==> src/rtl/pmem_arb_pkg.sv <==
// Shared types and default widths for the icache/dcache physical-memory arbiter.
package pmem_arb_pkg;

  typedef enum logic [1:0] {
    IDLE,
    BUSY_I,
    BUSY_D
  } arb_state_t;

  localparam int PMEM_ADDR_W = 32;
  localparam int PMEM_LINE_W = 256;

endpackage

==> src/rtl/pmem_arb_select.sv <==
// Combinational grant picker: dcache wins unless the icache has waited through STARVE_MAX dcache grants.
module pmem_arb_select #(
  parameter int STARVE_MAX = 4,
  parameter int STREAK_W   = $clog2(STARVE_MAX + 1)
) (
  input  logic                dreq_i,
  input  logic                ireq_i,
  input  logic [STREAK_W-1:0] streak_i,
  output logic                grant_i_o,
  output logic                grant_d_o
);

  localparam logic [STREAK_W-1:0] STREAK_LIMIT = STREAK_W'(STARVE_MAX);

  always_comb begin
    grant_d_o = dreq_i && (!ireq_i || (streak_i < STREAK_LIMIT));
    grant_i_o = ireq_i && !grant_d_o;
  end

endmodule

==> src/rtl/pmem_arbiter.sv <==
// Shares one cacheline adapter between icache and dcache; one whole-line transaction at a time,
// dcache-priority with a bounded starvation streak for the icache.
module pmem_arbiter
  import pmem_arb_pkg::*;
#(
  parameter int ADDR_W     = PMEM_ADDR_W,
  parameter int LINE_W     = PMEM_LINE_W,
  parameter int STARVE_MAX = 4
) (
  input  logic              clk,
  input  logic              rst,
  input  logic              i_pmem_read,
  input  logic [ADDR_W-1:0] i_pmem_address,
  output logic [LINE_W-1:0] i_pmem_rdata,
  output logic              i_pmem_resp,
  input  logic              d_pmem_read,
  input  logic              d_pmem_write,
  input  logic [ADDR_W-1:0] d_pmem_address,
  input  logic [LINE_W-1:0] d_pmem_wdata,
  output logic [LINE_W-1:0] d_pmem_rdata,
  output logic              d_pmem_resp,
  output logic              pmem_read,
  output logic              pmem_write,
  output logic [ADDR_W-1:0] pmem_address,
  output logic [LINE_W-1:0] pmem_wdata,
  input  logic [LINE_W-1:0] pmem_rdata,
  input  logic              pmem_resp
);

  localparam int STREAK_W = $clog2(STARVE_MAX + 1);
  localparam logic [STREAK_W-1:0] STREAK_LIMIT = STREAK_W'(STARVE_MAX);

  arb_state_t          state_q, state_d;
  logic [STREAK_W-1:0] streak_q, streak_d;
  logic [ADDR_W-1:0]   addr_q, addr_d;
  logic [LINE_W-1:0]   wdata_q, wdata_d;
  logic                rd_q, rd_d;
  logic                op_write_q, op_write_d;
  logic                dreq, grant_i, grant_d;

  assign dreq = d_pmem_read | d_pmem_write;

  pmem_arb_select #(
    .STARVE_MAX (STARVE_MAX),
    .STREAK_W   (STREAK_W)
  ) u_select (
    .dreq_i    (dreq),
    .ireq_i    (i_pmem_read),
    .streak_i  (streak_q),
    .grant_i_o (grant_i),
    .grant_d_o (grant_d)
  );

  always_comb begin
    state_d     = state_q;
    streak_d    = streak_q;
    addr_d      = addr_q;
    wdata_d     = wdata_q;
    rd_d        = rd_q;
    op_write_d  = op_write_q;
    i_pmem_resp = 1'b0;
    d_pmem_resp = 1'b0;
    case (state_q)
      IDLE: begin
        if (grant_d) begin
          state_d    = BUSY_D;
          addr_d     = d_pmem_address;
          wdata_d    = d_pmem_wdata;
          // A simultaneous read+write from the dcache is treated as the writeback.
          op_write_d = d_pmem_write;
          rd_d       = !d_pmem_write;
          if (!i_pmem_read) begin
            streak_d = '0;
          end else if (streak_q != STREAK_LIMIT) begin
            streak_d = streak_q + STREAK_W'(1);
          end
        end else if (grant_i) begin
          state_d    = BUSY_I;
          addr_d     = i_pmem_address;
          op_write_d = 1'b0;
          rd_d       = 1'b1;
          streak_d   = '0;
        end
      end
      BUSY_I: begin
        if (pmem_resp) begin
          i_pmem_resp = 1'b1;
          state_d     = IDLE;
          rd_d        = 1'b0;
          op_write_d  = 1'b0;
        end
      end
      BUSY_D: begin
        if (pmem_resp) begin
          d_pmem_resp = 1'b1;
          state_d     = IDLE;
          rd_d        = 1'b0;
          op_write_d  = 1'b0;
        end
      end
      default: begin
        state_d    = IDLE;
        rd_d       = 1'b0;
        op_write_d = 1'b0;
      end
    endcase
  end

  always_ff @(posedge clk) begin
    if (rst) begin
      state_q    <= IDLE;
      streak_q   <= '0;
      addr_q     <= '0;
      wdata_q    <= '0;
      rd_q       <= 1'b0;
      op_write_q <= 1'b0;
    end else begin
      state_q    <= state_d;
      streak_q   <= streak_d;
      addr_q     <= addr_d;
      wdata_q    <= wdata_d;
      rd_q       <= rd_d;
      op_write_q <= op_write_d;
    end
  end

  assign pmem_read    = rd_q;
  assign pmem_write   = op_write_q;
  assign pmem_address = addr_q;
  assign pmem_wdata   = wdata_q;
  // Read data is broadcast; only the resp pulse tells a cache the line is its own.
  assign i_pmem_rdata = pmem_rdata;
  assign d_pmem_rdata = pmem_rdata;

endmodule

==> config.mk <==
export PLATFORM = asap7
export DESIGN_NAME = pmem_arbiter
export DESIGN_NICKNAME = d
export VERILOG_FILES = /design/src/rtl/pmem_arb_pkg.sv /design/src/rtl/pmem_arb_select.sv /design/src/rtl/pmem_arbiter.sv
export SDC_FILE = /design/constraint.sdc
export NUM_CORES = 1
export LEC_CHECK = 0
export CORE_AREA = 1 1 46.3 46.5
export CORNER = WC
export DETAILED_ROUTE_END_ITERATION = 10
export DIE_AREA = 0 0 47.3 47.5
export DONT_BUFFER_PORTS = 1
export GPL_TIMING_DRIVEN = 0
export HOLD_SLACK_MARGIN = 10.0
export PLACE_DENSITY = 0.3
export SLEW_MARGIN = 20
export SYNTH_ARGS = -nofsm -noshare
export SYNTH_HDL_FRONTEND = slang
export SYNTH_SLANG_ARGS = --single-unit
export TNS_END_PERCENT = 30
==> constraint.sdc <==
# times in ps, capacitances in fF
create_clock -name clk -period 480 [get_ports clk]
set_clock_uncertainty 10 [all_clocks]
set_input_delay 72 -clock clk [delete_from_list [all_inputs] [get_ports clk]]
set_output_delay 72 -clock clk [all_outputs]
set_load 1 [all_outputs]
==> results.toml, run 1 <==
[timing]
tightest_slew_ps = 120
setup_viol = 0
fmax_mhz = 2180
final-hold-violation-count = 0
final.setup.worst_slack_ps = 21.0
min_period_ps = 459
fin_hold_ws_ps = 21.7
slew_violations = 0
finalCritPeriodShare = 0.956
rsz0062_at_grt = "yes"
relSlewSlack = 0.626
setup_tns_ps = 0

[synthesis]
yosys.area.top_type = "DFFHQNx1"
syn_nets = 2717
yosys_warnings = 1
syn_inst = 2135
syn_avg_cell_area_um2 = 0.117
yosysTopAreaCellShare = 0.344
syn_area_um2 = 250
synth_area_leaders = "DFFHQNx1 (34%), BUFx2 (18%), OA211x2 (12%)"
yosysSeqAreaShare = 0.344
ys_seq_elements = 295
synth_cell_types = 25

[die]
die_w_um = 47.3
core_area_um2 = 2050
initial_core_util = 0.122
row_count = 168
dieHeight_um = 47.5
die-area_um2 = 2250
io_pins = 1386

[grt]
grt-ovfl-total = 0
gr-usage-all-layers = 0.0612
grt_pass1_vias = 19014
grt_pass1_wl_mm = 15.5
grt_max_degree = 19

[final_layout]
final_core_util = 0.156
finalNetCount = 3338
drive_above_1_share = 0.675
syn2layout_area_growth_pct = 28.2
postLayoutCellArea_um2 = 321
diodes = 0
finalNonFillerCells = 3195

[placed_design]
postPlaceCellArea_um2 = 263
pre_cts_slack_ps = -22.8
gp_routability_congestion = 0.614
port_buffers = 0
dp.cells = 2556
dp_hpwl_mm = 10.2

[pwr]
p_per_area_nw_per_um2 = 6490
p_int_mw = 1.52
cellLeakagePower_nw = 4320
switching_share = 0.268
p_comb_frac = 0.298
p_switching_mw = 0.558
irDropWorstVdd_uv = 3110
power_mw = 2.08
p_seq_frac = 0.342
power.share.clock = 0.360

[critical_path]
worstSetupPathType = "flop to flop"
r2r-end = "pmem_wdata[48]"
worstSetupEndpointType = "flop"
r2r_cells = 9
crit_arrival_ps = 560
worstPathRequired_ps = 581
reg2reg_from = "state_q[0]"
path_max_fanout = 10
regToRegSetupSlack_ps = 21
start_kind = "flop"

[cts]
clk_latency_ps = 118
htreeDepth = 1
clk_pin_slew_ps = 20
cts_tree = "done"
cts.path.max_buffers = 3
cts_root_buffer = "BUFx16f"
cts_num_sinks = 295
cts_buffers = 24

[routing]
routedWlPerCell_um = 3.82
drtAntennaViolNets = 0
drt_iter0_markers = 326
dr.pass1.iters = 4
drc = 0
wl_m2_mm = 4.59
dr_wl_m4_mm = 2.44
wl_mm = 12.2
vias = 19811
wl_m3_mm = 4.13
routed_via_density = 6.20

[min_path]
hold_depth = 3
hp-start = "d_pmem_wdata[158]"
hold_path_class = "primary input to flop"
hold_end = "pmem_wdata[158]"

[job]
max-cap-violations = 0

[run_status]
status = "finished, final reports clean"
==> registers in the layout (all words and copies together) (netlist names) <==
| name | flops |
|---|---|
| pmem_wdata | 256 |
| pmem_address | 32 |
| streak_q | 3 |
| state_q | 2 |
| pmem_read | 1 |
| pmem_write | 1 |
==> cells in the final DEF (no fill, tap or decap) <==
| cell type | netlist | routed |
|---|---|---|
| MAJx2 | 1 | 1 |
| OR3x1 | 2 | 2 |
| OR5x1 | 1 | 1 |
| INVx6 | 0 | 1 |
| BUFx4f | 1 | 6 |
| INVx1 | 298 | 298 |
| BUFx3 | 34 | 52 |
| CKINVDCx8 | 0 | 1 |
| AOI21x1 | 3 | 3 |
| INVx3 | 0 | 2 |
| NOR3x1 | 2 | 2 |
| AO32x1 | 1 | 1 |
| AO21x1 | 35 | 35 |
| DFFHQNx1 | 295 | 295 |
| OR4x1 | 1 | 1 |
| NAND2x2 | 1 | 1 |
| BUFx2 | 608 | 1181 |
| BUFx10 | 0 | 7 |
| OA211x2 | 259 | 259 |
| INVx5 | 0 | 1 |
| BUFx12f | 24 | 23 |
| BUFx6f | 203 | 206 |
| INVx2 | 1 | 1 |
| AO211x2 | 1 | 1 |
| AND3x1 | 3 | 3 |
| NAND2x1 | 259 | 259 |
| AND2x2 | 33 | 33 |
| NOR2x1 | 2 | 2 |
| BUFx24 | 0 | 24 |
| BUFx16f | 0 | 5 |
| NOR2x2 | 1 | 1 |
| OA21x2 | 66 | 66 |
==> metal layers <==
layer / global-route usage / up-vias / share of wire
M1: - / 7134 / -
M4: 0.0653 / 889 / 0.20
M3: 0.0887 / 1966 / 0.34
M5: 0.0258 / 20 / 0.078
M6: 0.00431 / 10 / 0.0072
M2: 0.127 / 9792 / 0.38
M7: 0 / - / 0
==> critical path, stage by stage, from the launching register on <==
cell and delay (ps):
DFFHQNx1 100, NAND2x2 44, AO211x2 50, BUFx12f 34, BUFx16f 38, BUFx12f 40
NAND2x1 13, OA211x2 53, BUFx3 30, BUFx6f 23
==> how the worst max path moves through the flow <==
stage                          start         endpoint  slack [ps]  cells after the start
after global routing      state_q[0]    pmem_wdata[8]          -2                      8
after CTS                 state_q[0]  pmem_wdata[214]           5                      7
after detailed placement  state_q[1]  pmem_wdata[107]         -23                      7
after global placement    state_q[1]  pmem_wdata[108]         -26                      7
after floorplan           state_q[1]  pmem_wdata[100]          66                      7
final                     state_q[0]   pmem_wdata[48]          21                      9
==> layout make-up <==
class | count | area (um^2)
clock buffer | 39 | 13.5
tap | 421 | 12.3
fill | 8356 | 1730
buffer | 870 | 83.6
timing repair buffer | 595 | 43.8
inverter | 299 | 13.1
multi-input combinational | 671 | 67.8
clock inverter | 5 | 0.685
sequential | 295 | 86.0
==> power by group through the flow <==
stage	sequential, mW	clock (mW)	combinational [mW]
after floorplan	0.722	0	0.458
after global placement	0.730	0	0.551
after detailed placement	0.730	0	0.546
after CTS	0.713	0.779	0.624
after global routing	0.717	0.800	0.663
final	0.713	0.751	0.620
==> repair_timing <==
item                                    in CTS  in global routing
setup buffers                                1                 16
cloned                                       0                  1
hold endpoints to repair                   294                 56
endpoints found under the setup margin     158                137
hold buffers                               521                 56
resized for setup                            3                 19
pin swaps                                    0                  1
==> logic make-up (layout without fill, tap and decap cells) <==
logic type,Yosys count,in the layout,share of synthesized area
fa+ha+maj,1,1,0.000524
compound gates,365,365,0.163
simple gates,305,305,0.108
flops,295,295,0.344
buf+inv,1169,1808,0.385
==> cells in the mapped netlist <==
cell type,count
AOI21x1,3
OR4x1,1
BUFx4f,1
NOR2x1,2
BUFx12f,24
AND3x1,3
DFFHQNx1,295
NOR3x1,2
OR5x1,1
BUFx2,608
INVx2,1
BUFx3,34
INVx1,298
OR3x1,2
OA21x2,66
AO211x2,1
NAND2x1,259
OA211x2,259
NAND2x2,1
AO21x1,35
AO32x1,1
BUFx6f,203
MAJx2,1
AND2x2,33
NOR2x2,1
Note: power is estimated with default switching activity, not from simulation.
==> inputs of run 2 (changes only) <==
Settings changed: CORE_AREA 1 1 46.3 46.5 to 1 1 46.4 46.6, DIE_AREA 0 0 47.3 47.5 to 0 0 47.4 47.6, GPL_TIMING_DRIVEN 0 to unset, RECOVER_POWER set to 25.
==> run 2 against run 1 <==
Maximum frequency increased by 0.30%. Critical endpoint is now pmem_wdata[66]. Critical path depth decreased by 2. Combinational power shrank 37%. Total power is 16% lower. Largest cell class is now sequential cells. Largest power group is now sequential cells. Via count shrank 20%. Sequential power is essentially flat. Sequential share of layout area increased by 7.8 points. Critical path type unchanged.
==> results.toml, run 2 (synthesis gave the netlist of run 1 again) <==
[min_path]
hold_path_class = "primary input to flop"

[die]
dieHeight_um = 47.6
row_count = 168
initial_core_util = 0.122
die_w_um = 47.4
io_pins = 1386
die-area_um2 = 2260
core_area_um2 = 2060

[cts]
clk_pin_slew_ps = 21
cts.path.max_buffers = 3
cts_root_buffer = "BUFx16f"
htreeDepth = 1
cts_buffers = 23
cts_num_sinks = 295
clk_latency_ps = 119
cts_tree = "done"

[final_layout]
layout_common_cells = "BUFx2 (751), INVx1 (297), DFFHQNx1 (295)"
diodes = 0
layout_commonest_cell = "BUFx2"
largest_reg_flops = 256
fillers = 7890
drive_above_1_share = 0.567
syn2layout_area_growth_pct = -0.583
finalNetCount = 2645

[pwr]
irDropWorstVdd_uv = 2730
p_per_area_nw_per_um2 = 7070
cellLeakagePower_nw = 2840

[critical_path]
cp_num_buf_inv = 3
crit_arrival_ps = 558
worstSetupEndpointType = "flop"
worstPathRequired_ps = 580
worstSetupPathType = "flop to flop"
path_cells = "NAND2x2 -> AO211x2 -> BUFx6f -> BUFx6f -> NAND2x1 -> OA211x2 -> BUFx2"
crit_top_cell = "BUFx6f"
start_kind = "flop"
slowest_delay_ps = 98
critPathSlowestCell = "DFFHQNx1"
path_max_fanout = 48
cp_top_family = "buffers and inverters"

[timing]
relSlewSlack = 0.440
setup_viol = 0
setup_tns_ps = 0
tightest_slew_ps = 179
min_period_ps = 458
slew_violations = 0
fmax_mhz = 2180
finalCritPeriodShare = 0.953
fin_hold_ws_ps = 20.7
rsz0062_at_grt = "no"
final-hold-violation-count = 0

[routing]
dr.pass1.iters = 4
vias = 15884
routedWlPerCell_um = 3.63
routed_via_density = 6.36
drt_iter0_markers = 213
drtAntennaViolNets = 0
drc = 0
wl_mm = 9.08

[placed_design]
port_buffers = 0
dp_hpwl_mm = 7.13
gp_routability_congestion = 0.535

[run_status]
status = "finished, final reports clean"

[grt]
grt-ovfl-total = 0
gr-usage-all-layers = 0.0446
grt_pass1_vias = 13291
grt_pass1_wl_mm = 11.4
grt_max_degree = 49

[job]
max-cap-violations = 0
run 2: worst register-to-register path, stage by stage, from the launching register on:
cell and delay [ps]:
DFFHQNx1 98, NAND2x2 41, AO211x2 55, BUFx6f 38, BUFx6f 50, NAND2x1 67, OA211x2 59, BUFx2 31
run 2: per-layer routing:
metal | routed length [um] | up-vias | global-route usage
M4 | 1830 | 804 | 0.0512
M2 | 3240 | 7764 | 0.0855
M1 | - | 5745 | -
M3 | 2800 | 1132 | 0.0538
M7 | 8 | - | 0.000318
M5 | 808 | 423 | 0.0264
M6 | 392 | 16 | 0.0200
run 2: report_power, final:
group | leakage, nW | switching (mW) | internal [mW]
clock network | 258 | 0.250 | 0.407
registers | 841 | 0.0442 | 0.667
logic | 1750 | 0.186 | 0.201
run 2: path summary, 6_finish.rpt:
path / depth (start not counted) / from / slack, ps / end
worst max-delay path: 7 / state_q[0] / 22 / pmem_wdata[66]
worst min-delay path: 3 / d_pmem_wdata[165] / 21 / pmem_wdata[165]
worst max register to register: 7 / state_q[0] / 22 / pmem_wdata[66]
worst min register to register: 1 / state_q[0] / 88 / state_q[1]
run 2: layout make-up:
cell class | count | area, um^2 | area share
Inverter | 299 | 13.1 | 0.0528
Clock buffer | 29 | 10.8 | 0.0433
Sequential cell | 295 | 86.0 | 0.346
Timing Repair Buffer | 773 | 57.5 | 0.231
Multi-Input combinational cell | 671 | 67.9 | 0.273
Clock inverter | 11 | 1.25 | 0.00504
Tap cell | 421 | 12.3 | 0.0493
run 2: timing repair:
action / 4_1_cts / 5_1_grt
hold endpoints to repair: 295 / 242
hold buffers: 355 / 372
setup buffers: 0 / 1
endpoints found under the setup margin: 0 / 21
resized for setup: 0 / 2
run 2: through the flow:
stage	cell area, um^2	power [mW]	worst slack [ps]	utilization	instances
floorplan	250	1.18	65.6	-	2135
global placement	184	1.03	41.7	0.0892	1731
detailed placement	184	1.02	38.8	0.0892	1731
CTS	222	1.74	5.14	0.108	2126
global route	249	1.84	4.25	0.121	2499
finish	249	1.76	22.3	0.121	2499
